## config.mk

```make
export PLATFORM = ihp-sg13g2
export DESIGN_NAME = fetch_unit_flat
export DESIGN_NICKNAME = d
export VERILOG_FILES = /design/src/rtl/fetch_unit_pkg.sv /design/src/rtl/fetch_unit_if.sv /design/src/rtl/fetch_unit_fifo.sv /design/src/rtl/fetch_unit.sv /design/src/flat_wrapper.sv
export SDC_FILE = /design/constraint.sdc
export NUM_CORES = 1
export LEC_CHECK = 0
export ABC_CLOCK_PERIOD_IN_PS = 1500
export BUFFER_PORTS_ARGS = -buffer_cell sg13g2_buf_4
export CAP_MARGIN = 10
export CORE_UTILIZATION = 40
export CTS_CLUSTER_DIAMETER = 150
export DETAILED_ROUTE_END_ITERATION = 8
export SYNTH_ARGS = -nofsm -noshare
export SYNTH_HDL_FRONTEND = slang
export SYNTH_SLANG_ARGS = --single-unit
```

## constraint.sdc

```tcl
create_clock -name clk -period 1.5 [get_ports clk]
set_input_delay 0.375 -clock clk [delete_from_list [all_inputs] [get_ports clk]]
set_output_delay 0.375 -clock clk [all_outputs]
set_load 0.01 [all_outputs]
```

## src/rtl/fetch_unit_pkg.sv

```systemverilog
`default_nettype none
// +--------------------------------------------------------------------------+
// | fetch_unit_pkg : shared types and constants for the fetch front end      |
// | Rev 1.0                                                                  |
// +--------------------------------------------------------------------------+
package fetch_unit_pkg;

   localparam int PC_W = 64;

   typedef enum logic {
      USER       = 1'b0,
      SUPERVISOR = 1'b1
   } priv_level_t;

   typedef enum logic [1:0] {
      S_REQ     = 2'd0,
      S_WAIT    = 2'd1,
      S_DISCARD = 2'd2,
      S_HALT    = 2'd3
   } fetch_state_t;

   localparam logic [PC_W-1:0] PRIV_ROUTINE_START = 64'h0000_0000_0000_8000;
   localparam logic [31:0]     NOP_INSN           = 32'h0000_0013;

   typedef struct packed {
      logic [31:0]     insn;
      logic [PC_W-1:0] pc;
      logic            fault;
   } fetch_entry_t;

endpackage
`default_nettype wire

```

## src/rtl/fetch_unit_if.sv

```systemverilog
`default_nettype none
// +--------------------------------------------------------------------------+
// | fetch_unit_if : instruction-memory request/response handshake            |
// | Rev 1.0                                                                  |
// +--------------------------------------------------------------------------+
interface fetch_unit_if #(
   parameter int DATA_WIDTH = 64
);
   logic                  imem_req_valid;
   logic [DATA_WIDTH-1:0] imem_req_addr;
   logic                  imem_req_ready;
   logic                  imem_resp_valid;
   logic [31:0]           imem_resp_data;

   modport master (
      output imem_req_valid,
      output imem_req_addr,
      input  imem_req_ready,
      input  imem_resp_valid,
      input  imem_resp_data
   );

   modport slave (
      input  imem_req_valid,
      input  imem_req_addr,
      output imem_req_ready,
      output imem_resp_valid,
      output imem_resp_data
   );
endinterface
`default_nettype wire

```

## src/rtl/fetch_unit_fifo.sv

```systemverilog
`default_nettype none
// +--------------------------------------------------------------------------+
// | fetch_fifo : synchronous FIFO of fetch entries, flush dominates push     |
// | Rev 1.0                                                                  |
// +--------------------------------------------------------------------------+
module fetch_fifo
   import fetch_unit_pkg::*;
#(
   parameter int DEPTH = 4
) (
   input  wire logic                   clk,
   input  wire logic                   rst_n,
   input  wire logic                   push_i,
   input  wire fetch_entry_t           push_data_i,
   input  wire logic                   pop_i,
   input  wire logic                   flush_i,
   output logic [$clog2(DEPTH):0]      count_o,
   output fetch_entry_t                head_o
);

   localparam int PTR_W = $clog2(DEPTH);

   fetch_entry_t       mem_q [DEPTH];
   logic [PTR_W-1:0]   rd_ptr_q;
   logic [PTR_W-1:0]   wr_ptr_q;
   logic [PTR_W:0]     count_q;
   logic               push_en;
   logic               pop_en;

   assign push_en = push_i && !flush_i;
   assign pop_en  = pop_i && !flush_i && (count_q != '0);

   always_ff @(posedge clk) begin
      if (!rst_n || flush_i) begin
         rd_ptr_q <= '0;
         wr_ptr_q <= '0;
         count_q  <= '0;
      end else begin
         if (push_en) wr_ptr_q <= wr_ptr_q + PTR_W'(1);
         if (pop_en)  rd_ptr_q <= rd_ptr_q + PTR_W'(1);
         case ({push_en, pop_en})
            2'b10:   count_q <= count_q + (PTR_W+1)'(1);
            2'b01:   count_q <= count_q - (PTR_W+1)'(1);
            default: count_q <= count_q;
         endcase
      end
   end

   // Storage needs no reset: the head is masked while the FIFO is empty.
   always_ff @(posedge clk) begin
      if (rst_n && push_en) mem_q[wr_ptr_q] <= push_data_i;
   end

   assign count_o = count_q;
   assign head_o  = (count_q != '0) ? mem_q[rd_ptr_q] : '0;

endmodule
`default_nettype wire

```

## src/rtl/fetch_unit.sv

```systemverilog
`default_nettype none
// +--------------------------------------------------------------------------+
// | fetch_unit : single-outstanding fetch front end with redirect flush;     |
// | optional user-mode privilege fetch check via FETCH_PRIV_CHECK_EN. Rev 1.0|
// +--------------------------------------------------------------------------+
module fetch_unit
   import fetch_unit_pkg::*;
#(
   parameter int                    DATA_WIDTH = 64,
   parameter logic [DATA_WIDTH-1:0] RESET_PC   = '0,
   parameter int                    FIFO_DEPTH = 4
) (
   input  wire logic                  clk,
   input  wire logic                  rst_n,
   input  wire logic                  redirect_valid_i,
   input  wire logic [DATA_WIDTH-1:0] redirect_pc_i,
   input  wire priv_level_t           cpl_i,
   fetch_unit_if.master               imem,
   output logic                       insn_valid_o,
   output logic [31:0]                insn_o,
   output logic [DATA_WIDTH-1:0]      insn_pc_o,
   output logic                       insn_fault_o,
   input  wire logic                  insn_ready_i
);

   localparam int CNT_W = $clog2(FIFO_DEPTH) + 1;

   fetch_state_t          state_q, state_d;
   logic [DATA_WIDTH-1:0] pc_q, pc_d;
   logic [DATA_WIDTH-1:0] req_pc_q, req_pc_d;
   logic                  started_q;

   logic                  req_valid;
   logic                  push;
   logic                  pop;
   logic                  flush;
   fetch_entry_t          push_entry;
   fetch_entry_t          head;
   logic [CNT_W-1:0]      count;
   logic                  has_slot;
   logic                  priv_fault;

   assign has_slot = (count < CNT_W'(FIFO_DEPTH));

`ifdef FETCH_PRIV_CHECK_EN
   assign priv_fault   = (cpl_i == USER) && (PC_W'(pc_q) >= PRIV_ROUTINE_START);
   assign insn_fault_o = head.fault;
   logic unused_bits;
   assign unused_bits = ^redirect_pc_i[1:0];
`else
   assign priv_fault   = 1'b0;
   assign insn_fault_o = 1'b0;
   logic unused_bits;
   assign unused_bits = ^{cpl_i, head.fault, redirect_pc_i[1:0]};
`endif

   always_ff @(posedge clk) begin
      if (!rst_n) begin
         state_q   <= S_REQ;
         pc_q      <= RESET_PC;
         req_pc_q  <= '0;
         started_q <= 1'b0;
      end else begin
         state_q   <= state_d;
         pc_q      <= pc_d;
         req_pc_q  <= req_pc_d;
         started_q <= 1'b1;
      end
   end

   always_comb begin
      state_d    = state_q;
      pc_d       = pc_q;
      req_pc_d   = req_pc_q;
      req_valid  = 1'b0;
      push       = 1'b0;
      push_entry = '0;
      pop        = insn_valid_o && insn_ready_i;
      flush      = 1'b0;

      case (state_q)
         S_REQ: begin
            // A request is only issued when the response already has a slot.
            if (started_q && has_slot) begin
               if (priv_fault) begin
                  push       = 1'b1;
                  push_entry = '{insn: NOP_INSN, pc: PC_W'(pc_q), fault: 1'b1};
                  state_d    = S_HALT;
               end else begin
                  req_valid = 1'b1;
                  if (imem.imem_req_ready) begin
                     pc_d     = pc_q + DATA_WIDTH'(4);
                     req_pc_d = pc_q;
                     state_d  = S_WAIT;
                  end
               end
            end
         end
         S_WAIT: begin
            if (imem.imem_resp_valid) begin
               push       = 1'b1;
               push_entry = '{insn: imem.imem_resp_data, pc: PC_W'(req_pc_q), fault: 1'b0};
               state_d    = S_REQ;
            end
         end
         S_DISCARD: begin
            if (imem.imem_resp_valid) state_d = S_REQ;
         end
         S_HALT: begin
            state_d = S_HALT;
         end
         default: begin
            state_d = S_REQ;
         end
      endcase

      // Redirect overrides everything; a request accepted this cycle is stale.
      if (redirect_valid_i) begin
         flush = 1'b1;
         pop   = 1'b0;
         push  = 1'b0;
         pc_d  = {redirect_pc_i[DATA_WIDTH-1:2], 2'b00};
         case (state_q)
            S_WAIT:    state_d = imem.imem_resp_valid ? S_REQ : S_DISCARD;
            S_DISCARD: state_d = imem.imem_resp_valid ? S_REQ : S_DISCARD;
            S_REQ:     state_d = (req_valid && imem.imem_req_ready) ? S_DISCARD : S_REQ;
            default:   state_d = S_REQ;
         endcase
      end
   end

   fetch_fifo #(
      .DEPTH(FIFO_DEPTH)
   ) u_fifo (
      .clk        (clk),
      .rst_n      (rst_n),
      .push_i     (push),
      .push_data_i(push_entry),
      .pop_i      (pop),
      .flush_i    (flush),
      .count_o    (count),
      .head_o     (head)
   );

   assign imem.imem_req_valid = req_valid;
   assign imem.imem_req_addr  = pc_q;
   assign insn_valid_o        = (count != '0);
   assign insn_o              = head.insn;
   assign insn_pc_o           = DATA_WIDTH'(head.pc);

endmodule
`default_nettype wire

```

## src/flat_wrapper.sv

```systemverilog
// flat-port wrapper written by rule: the top's interface ports become plain ports
module fetch_unit_flat import fetch_unit_pkg::*;
#(
   parameter int                    DATA_WIDTH = 64,
   parameter logic [DATA_WIDTH-1:0] RESET_PC   = '0,
   parameter int                    FIFO_DEPTH = 4
)
  (clk, rst_n, redirect_valid_i, redirect_pc_i, cpl_i, insn_valid_o, insn_o, insn_pc_o, insn_fault_o, insn_ready_i, imem_imem_req_valid, imem_imem_req_addr, imem_imem_req_ready, imem_imem_resp_valid, imem_imem_resp_data);
  fetch_unit_if #(.DATA_WIDTH(DATA_WIDTH)) imem_i ();
  input  wire logic clk;
  input  wire logic rst_n;
  input  wire logic redirect_valid_i;
  input  wire logic [DATA_WIDTH-1:0] redirect_pc_i;
  input  wire priv_level_t cpl_i;
  output logic insn_valid_o;
  output logic [31:0] insn_o;
  output logic [DATA_WIDTH-1:0] insn_pc_o;
  output logic insn_fault_o;
  input  wire logic insn_ready_i;
  output wire logic [$bits(imem_i.imem_req_valid)-1:0] imem_imem_req_valid;
  output wire logic [$bits(imem_i.imem_req_addr)-1:0] imem_imem_req_addr;
  input wire logic [$bits(imem_i.imem_req_ready)-1:0] imem_imem_req_ready;
  input wire logic [$bits(imem_i.imem_resp_valid)-1:0] imem_imem_resp_valid;
  input wire logic [$bits(imem_i.imem_resp_data)-1:0] imem_imem_resp_data;
  assign imem_imem_req_valid = imem_i.imem_req_valid;
  assign imem_imem_req_addr = imem_i.imem_req_addr;
  assign imem_i.imem_req_ready = imem_imem_req_ready;
  assign imem_i.imem_resp_valid = imem_imem_resp_valid;
  assign imem_i.imem_resp_data = imem_imem_resp_data;
  fetch_unit #(.DATA_WIDTH(DATA_WIDTH), .RESET_PC(RESET_PC), .FIFO_DEPTH(FIFO_DEPTH)) u_core (.clk(clk), .rst_n(rst_n), .redirect_valid_i(redirect_valid_i), .redirect_pc_i(redirect_pc_i), .cpl_i(cpl_i), .imem(imem_i), .insn_valid_o(insn_valid_o), .insn_o(insn_o), .insn_pc_o(insn_pc_o), .insn_fault_o(insn_fault_o), .insn_ready_i(insn_ready_i));
endmodule
```

Word level (Yosys, flattened, before mapping)
Memory sizes are Yosys's and may differ from the RTL's. A register that Yosys moved wholly into a read port is not among the register bits.
Cells that the tools add are included.
{"block": "op_classes", "n_lt_le_gt_ge": 1, "mux": 28, "n_addsub": 5, "eq_ne": 8, "reduce_logical": 22, "n_bitwise": 1}
{"op": "97-bit 2-to-1 mux", "n": 3}
{"op": "64-bit 2-to-1 mux", "n": 4}
{"op": "64-bit by 3-bit adder with 64-bit output, second input constant", "n": 1}
{"op": "2-bit 2-to-1 mux", "n": 8}
{"op": "1-bit 2-to-1 mux", "n": 10}
{"op": "3-bit AND reduction", "n": 3}
{"op": "2-bit nonzero test", "n": 4}
{"op": "1-bit logical AND", "n": 7}
{"op": "2-bit equality test, second input constant", "n": 3}
{"op": "2-bit case mux with 3 select lines", "n": 1}
{"op": "3-bit case mux with 2 select lines", "n": 1}
{"op": "2-bit by 1-bit adder with 2-bit output, second input constant", "n": 2}
{"op": "2-bit by 1-bit equality test with 1-bit output, second input constant", "n": 2}
{"op": "2-bit case mux with 2 select lines", "n": 1}
{"op": "2-bit OR reduction", "n": 2}
{"op": "3-bit by 1-bit adder with 3-bit output, second input constant", "n": 1}
{"op": "3-bit less-than comparator, second input constant", "n": 1}
{"op": "3-bit by 1-bit inequality test with 1-bit output, second input constant", "n": 1}
{"op": "3-bit by 2-bit inequality test with 1-bit output, second input constant", "n": 1}
{"op": "3-bit inequality test, second input constant", "n": 1}
{"op": "3-bit nonzero test", "n": 1}
{"op": "3-bit by 1-bit subtractor with 3-bit output, second input constant", "n": 1}
{"op": "1-bit zero test", "n": 2}
{"op": "2-bit zero test", "n": 1}
{"op": "other kinds (3)", "n": 3}
{"block": "totals", "reg_bits": 138, "memories": 1, "ram_bits": 388, "word_cells": 74, "in_bits": 103}
{"name": "u_core.u_fifo.mem_q", "depth": 4, "word_bits": 97, "read_ports": 1, "rd_ports_with_merged_regs": 1, "wr": 1, "line_no": "fetch_unit_fifo.sv:23", "rtl": "fetch_entry_t mem_q [DEPTH];"}

Depth between registers and ports, before layout
Gate-level depths: netlist of run 1.
{"block": "depth", "word_depth": 8, "ltp_mapped": 10, "depth_no_buf": 6}

Hierarchy
From an unflattened synthesis of run 1, not the netlist that was laid out.
{"block": "unflattened", "cells_unflattened": 2036, "hier_area_um2": 46631.9}
{"module": "fetch_fifo", "area_each_um2": 33178.1, "cells_per_inst": 1108, "instances": 1}
{"module": "fetch_unit", "area_each_um2": 13453.7, "cells_per_inst": 928, "instances": 1}

Worst setup path after synthesis of run 1
Ideal clock, no wire load.
{"block": "synth_timing", "path_type": "reg2out", "from": "register (tool-made name)", "to": "output port insn_o[0]", "slack_ns": 0.037, "arrival_time_ns": 1.088, "path_stages_with_launch": 6, "required_ns": 1.125, "path_cell_list": "dfrbpq_1 > buf_1 > buf_1 > buf_2 > mux4_1 > and2_1"}
{"item": "to (decl)", "line_no": "flat_wrapper.sv:16", "rtl": "output logic [31:0] insn_o;"}

==> results of run 1 <==
[per-stage QoR]
step           area (µm²)  power, W
4_1_cts             58670   0.03240
5_1_grt             59500   0.03310
3_3_place_gp        54120   0.02043
2_1_floorplan       48140   0.01986
3_5_place_dp        54120   0.02046
6_report            59500   0.03231
[state kept, by name (all words and copies together) (netlist names), named ones only]
| name | cells |
|---|---|
| u_core.req_pc_q | 62 |
| u_core.u_fifo.mem_q | 376 |
| u_core.started_q | 1 |
| u_core.imem.imem_req_addr | 62 |
| u_core.u_fifo.rd_ptr_q | 2 |
| u_core.state_q | 2 |
| u_core.u_fifo.wr_ptr_q | 2 |
| u_core.u_fifo.count_o | 3 |
[cell families (layout without fill, tap and decap cells)]
| group | Yosys count | after routing | synth area share [%] |
|---|---|---|---|
| compound gates | 360 | 360 | 7.405 |
| other cells | 2 | 517 | 0.03269 |
| buf+inv | 254 | 781 | 5.022 |
| simple gates | 719 | 719 | 13.39 |
| mux | 284 | 284 | 15.83 |
| xor+xnor | 56 | 56 | 1.831 |
| flops | 512 | 512 | 56.49 |
[power by group through the flow]
stage | Sequential [W] | Combinational, W | Clock, W
4_1_cts | 0.0190 | 0.00131 | 0.0121
6_report | 0.0190 | 0.00135 | 0.0119
5_1_grt | 0.0190 | 0.00148 | 0.0126
3_5_place_dp | 0.0192 | 0.00129 | 0
3_3_place_gp | 0.0192 | 0.00127 | 0
2_1_floorplan | 0.0191 | 0.000727 | 0
[area by class of cell]
cell class / instances / area, µm²
repair buffers: 680 / 9506
flip-flops and latches: 512 / 25110
multi-input cells: 1419 / 17350
fillers: 5649 / 49890
tie cells: 517 / 3752
clock buffers: 81 / 3674
inverters: 20 / 108.9
[per-layer routing]
| layer | wire (µm) | share of wire [%] | up-vias | GRT usage [%] |
|---|---|---|---|---|
| Metal2 | 49500 | 51 | 8323 | 20.76 |
| Metal3 | 46600 | 48 | 211 | 16.18 |
| Metal5 | 0 | 0 | - | 0 |
| Metal1 | - | - | 9614 | - |
| Metal4 | 1317 | 1.4 | 0 | 0.05879 |
[layout by cell type (no fill, tap or decap), types with 14 or more instances in the layout]
master	instances
mux4_1	94
mux2_1	190
dfrbpq_1	498
tiehi	512
xor2_1	25
buf_2	67
buf_8	86
nand4_1	24
xnor2_1	31
nand2_1	428
nor3_1	14
nor4_2	17
nor3_2	15
nand3_1	37
nor2_1	28
buf_1	201
and2_1	82
buf_16	103
a21oi_1	109
and2_2	25
dfrbpq_2	14
inv_1	20
buf_4	304
o21ai_1	245
[worst max-delay path, delay by kind of cell, from the launching register on]
kind	cells	cell delay, ns
buffers and inverters	4	0.39
flip-flops	1	0.25
AND/OR/NAND/NOR	1	0.09
multiplexers	1	0.24
[final timing paths]
path / startpoint / end / slack [ns] / cells after the start
worst max-delay path: register / insn_o[8] / -0.15 / 6
worst min-delay path: redirect_pc_i[59] / u_core.imem.imem_req_addr[59]$_SDFFE_PN0P_ / 0.24 / 3
worst max register to register: u_core.imem.imem_req_addr[16]$_SDFFE_PN0P_ / u_core.imem.imem_req_addr[31]$_SDFFE_PN0P_ / -0.10 / 10
worst min register to register: u_core.u_fifo.mem_q[3][37]$_DFFE_PP_ / u_core.u_fifo.mem_q[3][37]$_DFFE_PP_ / 0.28 / 2
[what timing repair did]
action	4_1_cts	5_1_grt
setup buffers	24	30
pin swaps	30	83
resized for setup	95	82
endpoints found under the setup margin	113	145
==> results.sh, run 1 <==
export IMPL_violations="fanout limit, setup timing"
export IMPL_cp_slowest_cell="dfrbpq_2"
export IMPL_diodes=0
export IMPL_p_int_w=0.02738
export IMPL_hpwlAfterDp_mm=76.27
export IMPL_setup_tns_ns=-8.397
export IMPL_yosys_area_top_type_share_pct=56.49
export IMPL_ir_worst_vdd_v=0.01434
export IMPL_endpoint_kind="primary output"
export IMPL_drc_errors=0
export IMPL_antenna_found_initial=0
export IMPL_cp_arrival_ns=1.28
export IMPL_final_util_pct=54.39
export IMPL_grt_pass1_vias=19358
export IMPL_viasPerCell=5.620
export IMPL_cts_hold_buf=0
export IMPL_yosysTopAreaCell="dfrbpq_1"
export IMPL_ioPinCount=266
export IMPL_power_density_mw_per_mm2=543.1
export IMPL_sw_frac_of_total_pct=15.27
export IMPL_post_route_min_period_ns=1.652
export IMPL_max_freq_mhz=605.2
export IMPL_die_area_mm2=0.1355
export IMPL_synth_most_common_cell="dfrbpq_1"
export IMPL_grt_first_pass_wirelength_mm=144.2
export IMPL_crit_type="reg2out"
export IMPL_grt_max_degree=17
export IMPL_fin_cells=3229
export IMPL_dieWidth_um=368.2
export IMPL_slew_headroom_pct=89.68
export IMPL_clk_pin_slew_ns=0.02
export IMPL_vias=18148
export IMPL_nets=3334
export IMPL_htreeDepth=4
export IMPL_gp_congestion=0.5827
export IMPL_pwr_share_comb_pct=4.2
export IMPL_holdWs_ns=0.2405
export IMPL_syn_to_final_growth_pct=34.01
export IMPL_mappedNetlistArea_mm2=0.04440
export IMPL_p_leak_nw=3592
export IMPL_cp_required_ns=1.12
export IMPL_clock_power_share_pct=36.9
export IMPL_ys_top_cells_by_area="dfrbpq_1, mux4_1, mux2_1"
export IMPL_avgSynthCellArea_um2=20.30
export IMPL_setup_slack_ns=-0.1523
export IMPL_ys_ff_latch=512
export IMPL_cp_cell_sequence="buf_16 -> buf_2 -> buf_16 -> mux4_1 -> and2_1 -> buf_4"
export IMPL_cpPeakStageDelay_ns=0.25
export IMPL_clk_latency_ns=0.33
export IMPL_cts_root_buffer_cell="buf_16"
export IMPL_firstDrtPassIters=4
export IMPL_ys_types=36
export IMPL_cts_tree="built"
export IMPL_ant_nets=0
export IMPL_outcome="finished with violations"
export IMPL_hold_violations=0
export IMPL_netlist_top_cells_count="dfrbpq_1, nand2_1, o21ai_1, mux2_1, buf_1"
export IMPL_taps=0
export IMPL_cp_max_fo=7
export IMPL_maxSlewViolCount=0
export IMPL_max_cap_violations=0
export IMPL_rsz0062_at_grt="true"
export IMPL_postRouteWirelength_mm=97.43
export IMPL_core_area_mm2=0.1094
export IMPL_post_place_cells=3096
export IMPL_dpl_worst_slack_ns=-0.1247
export IMPL_seqPwrFrac_pct=58.9
export IMPL_crit_top_cell="buf_16"
export IMPL_cts_buffer_depth=3
export IMPL_cts_buffers=81
export IMPL_drive_above_1_share_pct=19.91
export IMPL_wire_per_inst_um=30.17
export IMPL_period_share_pct=110.2
export IMPL_clock_sinks=512
export IMPL_setup_viol=111
export IMPL_ys_seq_area_share_pct=56.49
export IMPL_rows=87
export IMPL_die_y_um=368.2
export IMPL_startpoint_type="register"
export IMPL_switchingPower_w=0.004936
export IMPL_hold_path_class="in2reg"
export IMPL_synthFlopType="dfrbpq_1"
export IMPL_globalRoute_totalOverflow=0
export IMPL_grt_usage_pct=9.161
export IMPL_skew_ns=0.009973
export IMPL_yosys_warnings=1
export IMPL_synth_cells=2187
export IMPL_drt_iter0_markers=816
export IMPL_worst_pin_slew_ns=0.2588
export IMPL_drv_fanout=1
export IMPL_initial_core_util_pct=40.59
export IMPL_portBuffers=257
(Power assumes the default switching activity.)
==> inputs of run 2 (changes only) <==
--- a/config.mk
+++ b/config.mk
@@ -8,6 +8,7 @@
 export ABC_CLOCK_PERIOD_IN_PS = 1500
 export BUFFER_PORTS_ARGS = -buffer_cell sg13g2_buf_4
 export CAP_MARGIN = 10
+export CORE_ASPECT_RATIO = 1.5
 export CORE_UTILIZATION = 40
 export CTS_CLUSTER_DIAMETER = 150
 export DETAILED_ROUTE_END_ITERATION = 8
==> run 2 against run 1 <==
The flow still finishes with violations (fanout limit, setup timing). Design area shrank 0.25%. Register-to-register slack is essentially flat. Sequential share of layout area grew 0.080 points. Sequential power is essentially flat. Global-route usage shrank 0.062 points. Critical path depth grew 1. Critical path type unchanged.
==> results.sh, run 2 (same netlist as run 1, synthesis figures left out) <==
export IMPL_switchingPower_w=0.004902
export IMPL_diodes=0
export IMPL_power_w=0.03226
export IMPL_htreeDepth=4
export IMPL_fillCellCount=5795
export IMPL_cp_max_fo=8
export IMPL_drt_iter0_markers=936
export IMPL_sw_frac_of_total_pct=15.19
export IMPL_globalRoute_totalOverflow=0
export IMPL_cts_hold_buf=0
export IMPL_clock_power_share_pct=36.9
export IMPL_p_leak_nw=3608
export IMPL_hold_violations=0
export IMPL_power_density_mw_per_mm2=543.6
export IMPL_viasPerCell=5.611
export IMPL_drive_above_1_share_pct=18.99
export IMPL_drv_fanout=1
export IMPL_initial_core_util_pct=40.41
export IMPL_outcome="finished with violations"
export IMPL_period_share_pct=109.6
export IMPL_rows=107
export IMPL_cts_buffer_depth=3
export IMPL_seqCellArea_mm2=0.02509
export IMPL_seqPwrFrac_pct=58.9
export IMPL_antenna_found_initial=0
export IMPL_clk_pin_slew_ns=0.02
export IMPL_violations="fanout limit, setup timing"
export IMPL_setup_viol=127
export IMPL_holdCritStartpoint="redirect_pc_i[54]"
export IMPL_wire_per_inst_um=29.70
export IMPL_grt_max_degree=17
export IMPL_pwr_share_comb_pct=4.1
export IMPL_clock_sinks=512
export IMPL_gp_congestion=0.5791
export IMPL_portBuffers=257
export IMPL_reg2reg_slack_ns=-0.10
export IMPL_grt_first_pass_wirelength_mm=144.3
export IMPL_die_area_mm2=0.1360
export IMPL_p_int_w=0.02736
export IMPL_post_route_min_period_ns=1.644
export IMPL_die_y_um=443.0
export IMPL_multi_input_area_mm2=0.01737
export IMPL_firstDrtPassIters=5
export IMPL_grt_pass1_vias=19439
export IMPL_max_freq_mhz=608.3
export IMPL_maxSlewViolCount=0
export IMPL_crit_type="reg2out"
export IMPL_ir_worst_vdd_v=0.01493
export IMPL_dieWidth_um=307.0
export IMPL_slew_headroom_pct=90.21
export IMPL_rr_startpoint="u_core.imem.imem_req_addr[2]$_SDFFE_PN0P_"
export IMPL_drc_errors=0
export IMPL_largest_register="u_core.u_fifo.mem_q"
export IMPL_cts_tree="built"
export IMPL_ioPinCount=266
export IMPL_cts_buffers=81
export IMPL_core_area_mm2=0.1099
export IMPL_holdWs_ns=0.2497
export IMPL_rsz0062_at_grt="true"
export IMPL_cp_required_ns=1.12
export IMPL_largest_reg_flops=376
export IMPL_nets=3333
export IMPL_taps=0
export IMPL_vias=18111
export IMPL_ant_nets=0
export IMPL_most_common_layout_cells="tiehi, dfrbpq_1, nand2_1"
export IMPL_postRouteWirelength_mm=95.86
export IMPL_startpoint_type="register"
export IMPL_setup_slack_ns=-0.1441
export IMPL_hpwlAfterDp_mm=75.95
export IMPL_max_cap_violations=0
export IMPL_grt_usage_pct=9.100
export IMPL_endpoint_kind="primary output"
export IMPL_skew_ns=0.006520
export IMPL_worst_pin_slew_ns=0.2456
export IMPL_cts_root_buffer_cell="buf_16"
export IMPL_syn_to_final_growth_pct=33.68
export IMPL_clk_latency_ns=0.32
export IMPL_final_common_cell="tiehi"
export IMPL_hold_path_class="in2reg"
export IMPL_final_util_pct=54.01
export IMPL_cp_arrival_ns=1.27
-- run 2: final timing paths --
kind | end | cells after the start
setup / recovery | insn_o[14] | 7
setup reg to reg | u_core.imem.imem_req_addr[47]$_SDFFE_PN0P_ | 10
hold reg to reg | u_core.u_fifo.mem_q[3][90]$_DFFE_PP_ | 2
hold / removal | u_core.imem.imem_req_addr[54]$_SDFFE_PN0P_ | 3
-- run 2: worst max-delay path: stages, from the launching register on --
cell and delay [ns]:
dfrbpq_2 0.21, buf_8 0.09, buf_16 0.08, buf_2 0.10, buf_16 0.08, mux4_1 0.21
and2_2 0.10, buf_8 0.07
-- run 2: per-stage QoR --
| stage | std cells | TNS [ns] | setup WS (ns) | cell area, µm² |
|---|---|---|---|---|
| floorplan | 2702 | 0 | 0.03695 | 48140 |
| global placement | 3103 | -11.58 | -0.1813 | 53870 |
| detailed placement | 3107 | -49.60 | -0.3765 | 53900 |
| CTS | 3217 | -16.20 | -0.2152 | 58760 |
| global route | 3228 | -29.48 | -0.2684 | 59350 |
| finish | 3228 | -9.192 | -0.1441 | 59350 |
-- run 2: repair_timing --
action / 4_1_cts / 5_1_grt
pin swaps: 54 / 49
setup buffers: 29 / 19
endpoints found under the setup margin: 143 / 201
resized for setup: 123 / 67
-- run 2: area by class of cell --
class	count	share of cell area, %
Timing Repair Buffer	679	15.76
Inverter	20	0.1834
Multi-Input combinational cell	1419	29.27
Sequential cell	512	42.28
Clock buffer	81	6.190
Tie cell	517	6.322
-- run 2: power groups by stage --
| stage | Sequential, W | Clock (W) | Combinational, W |
|---|---|---|---|
| 2_1_floorplan | 0.0191 | 0 | 0.000727 |
| 3_3_place_gp | 0.0192 | 0 | 0.00127 |
| 3_5_place_dp | 0.0192 | 0 | 0.00129 |
| 4_1_cts | 0.0190 | 0.0120 | 0.00130 |
| 5_1_grt | 0.0190 | 0.0125 | 0.00147 |
| 6_report | 0.0190 | 0.0119 | 0.00133 |
-- run 2: routing by layer --
metal	up-vias	wire [µm]	track usage, %
Metal2	8280	51070	22.00
Metal4	0	1740	0.2005
Metal1	9601	-	-
Metal5	-	0	0
Metal3	230	43050	14.82
==> inputs of run 3 (changes only) <==
--- a/config.mk
+++ b/config.mk
@@ -12,6 +12,8 @@
 export CORE_UTILIZATION = 40
 export CTS_CLUSTER_DIAMETER = 150
 export DETAILED_ROUTE_END_ITERATION = 8
+export HOLD_SLACK_MARGIN = 0.02
+export MAX_ROUTING_LAYER = Metal4
 export SYNTH_ARGS = -nofsm -noshare
 export SYNTH_HDL_FRONTEND = slang
 export SYNTH_SLANG_ARGS = --single-unit
==> run 3 against run 2 <==
The run still ends with fanout limit, setup timing unresolved. Power about the same. Count of clock-buffer cells in the layout did not move. Setup slack got worse by 0.0013 ns. First-iteration DRC count decreased by 0.75%. Wire length up 0.15%. Non-clock buffer count is the same. Sequential share of layout area is the same. Core utilization is the same. Combinational power hardly changed. Global-route usage grew 3.4 points. Clock power about the same. Hold slack got worse by 0.00061 ns. Largest cell class unchanged. Largest power group unchanged.
==> results.sh, run 3 (same netlist as run 1, synthesis figures left out) <==
export IMPL_outcome="finished with violations"
export IMPL_violations="fanout limit, setup timing"
export IMPL_whs_endpoint="u_core.imem.imem_req_addr[52]$_SDFFE_PN0P_"
export IMPL_final_common_cell="tiehi"
export IMPL_cts_root_buffer_cell="buf_16"
export IMPL_portBuffers=257
export IMPL_post_route_min_period_ns=1.645
export IMPL_crit_type="reg2out"
export IMPL_cts_tree="built"
export IMPL_cp_arrival_ns=1.27
export IMPL_cp_slowest_cell="dfrbpq_2"
export IMPL_cts_buffer_depth=3
export IMPL_die_area_mm2=0.1360
export IMPL_clock_sinks=512
export IMPL_grt_first_pass_wirelength_mm=144.5
export IMPL_htreeDepth=4
export IMPL_cp_max_fo=8
export IMPL_rr_startpoint="u_core.imem.imem_req_addr[2]$_SDFFE_PN0P_"
export IMPL_syn_to_final_growth_pct=33.68
export IMPL_reg2reg_slack_ns=-0.08
export IMPL_cp_cell_sequence="buf_8 -> buf_16 -> buf_2 -> buf_16 -> mux4_1 -> and2_2 -> buf_8"
export IMPL_hold_violations=0
export IMPL_dpl_worst_slack_ns=-0.3765
export IMPL_drive_above_1_share_pct=18.99
export IMPL_cp_num_cells=7
export IMPL_setup_viol=116
export IMPL_gp_congestion=0.7288
export IMPL_multi_input_area_mm2=0.01737
export IMPL_nets=3333
export IMPL_cpPeakStageDelay_ns=0.21
export IMPL_p_leak_nw=3608
export IMPL_antenna_found_initial=0
export IMPL_die_y_um=443.0
export IMPL_endpoint_kind="primary output"
export IMPL_maxSlewViolCount=0
export IMPL_post_place_cells=3107
export IMPL_hold_path_depth=3
export IMPL_drt_iter0_markers=929
export IMPL_hpwlAfterDp_mm=75.95
export IMPL_holdCritStartpoint="redirect_pc_i[52]"
export IMPL_dieWidth_um=307.0
export IMPL_worst_pin_slew_ns=0.2377
export IMPL_fin_cells=3228
export IMPL_hold_path_class="in2reg"
export IMPL_globalRoute_totalOverflow=0
export IMPL_slew_headroom_pct=90.52
export IMPL_cp_required_ns=1.12
export IMPL_diodes=0
export IMPL_worst_path_buf_inv=5
export IMPL_timing_rr_end="u_core.imem.imem_req_addr[47]$_SDFFE_PN0P_"
export IMPL_max_cap_violations=0
export IMPL_period_share_pct=109.7
export IMPL_viasPerCell=5.626
export IMPL_core_area_mm2=0.1099
export IMPL_skew_ns=0.007163
export IMPL_rows=107
export IMPL_holdWs_ns=0.2491
export IMPL_setup_slack_ns=-0.1454
export IMPL_fillCellCount=5795
export IMPL_clk_latency_ns=0.32
export IMPL_cts_buffers=81
export IMPL_largest_reg_flops=376
export IMPL_clk_pin_slew_ns=0.03
export IMPL_wire_per_inst_um=29.74
export IMPL_power_density_mw_per_mm2=543.5
export IMPL_ioPinCount=266
export IMPL_ant_nets=0
export IMPL_initial_core_util_pct=40.41
export IMPL_max_freq_mhz=607.8
export IMPL_taps=0
export IMPL_ir_worst_vdd_v=0.01494
export IMPL_ff2ff_path_depth=10
export IMPL_vias=18162
export IMPL_grt_max_degree=17
export IMPL_drc_errors=0
export IMPL_postRouteWirelength_mm=96.01
export IMPL_startpoint_type="register"
export IMPL_firstDrtPassIters=5
export IMPL_critPathTopFamily="buffers and inverters"
export IMPL_most_common_layout_cells="tiehi, dfrbpq_1, nand2_1"
export IMPL_grt_pass1_vias=19552
export IMPL_largest_register="u_core.u_fifo.mem_q"
export IMPL_rsz0062_at_grt="true"
export IMPL_setup_tns_ns=-8.816
export IMPL_drv_fanout=1
export IMPL_seqCellArea_mm2=0.02509
export IMPL_grt_usage_pct=12.51
run 3: cell counts in the layout (fill, tap and decap cells not counted):
Identical to the previous run, type by type.
run 3: repair_timing:
action | CTS | global route
pin swaps | 54 | 49
hold buffers | 0 | 0
setup buffers | 29 | 19
gates resized for setup | 123 | 67
endpoints found under the setup margin | 143 | 202
run 3: where the power goes:
part           total, W  internal, W  switching [W]
Clock            0.0119      0.00784        0.00407
Sequential       0.0190       0.0189       0.000133
Combinational   0.00133     0.000631       0.000698
run 3: how the worst max path moves through the flow:
stage                                                    startpoint                                          to  slack, ns
after floorplan                                            register                                   insn_o[0]       0.04
after global placement                             redirect_valid_i        u_core.u_fifo.mem_q[0][86]$_DFFE_PP_      -0.18
after detailed placement                       imem_imem_resp_valid        u_core.u_fifo.mem_q[1][55]$_DFFE_PP_      -0.38
after CTS                                                  register                                insn_pc_o[4]      -0.22
after global routing      u_core.imem.imem_req_addr[2]$_SDFFE_PN0P_  u_core.imem.imem_req_addr[54]$_SDFFE_PN0P_      -0.26
final                                                      register                                  insn_o[14]      -0.15
run 3: layout make-up:
type / count / share of cell area, %
sequential: 512 / 42.28
multi-input combinational: 1419 / 29.27
timing repair buffer: 679 / 15.76
inverter: 20 / 0.1834
tie: 517 / 6.322
clock buffer: 81 / 6.190
run 3: tightest hold or removal path: cells and delay by family:
| kind | cells | cell delay (ns) |
|---|---|---|
| AOI/OAI and AO/OA | 2 | 0.11 |
| buffers and inverters | 1 | 0.06 |
run 3: routing by layer:
metal | wire (µm) | up-vias | track usage (%)
Metal5 | 0 | - | -
Metal4 | 1800 | 0 | 0.2468
Metal3 | 43100 | 246 | 14.82
Metal2 | 51110 | 8316 | 21.91
Metal1 | - | 9600 | -
run 3: stage by stage:
stage                     instance area (µm²)  utilization [%]  power [W]
after detailed placement                53900            49.05    0.02045
after CTS                               58760            53.47    0.03234
after global placement                  53870            49.02    0.02042
after global routing                    59350            54.01    0.03303
final                                   59350            54.01    0.03226
after floorplan                         48140                -    0.01986
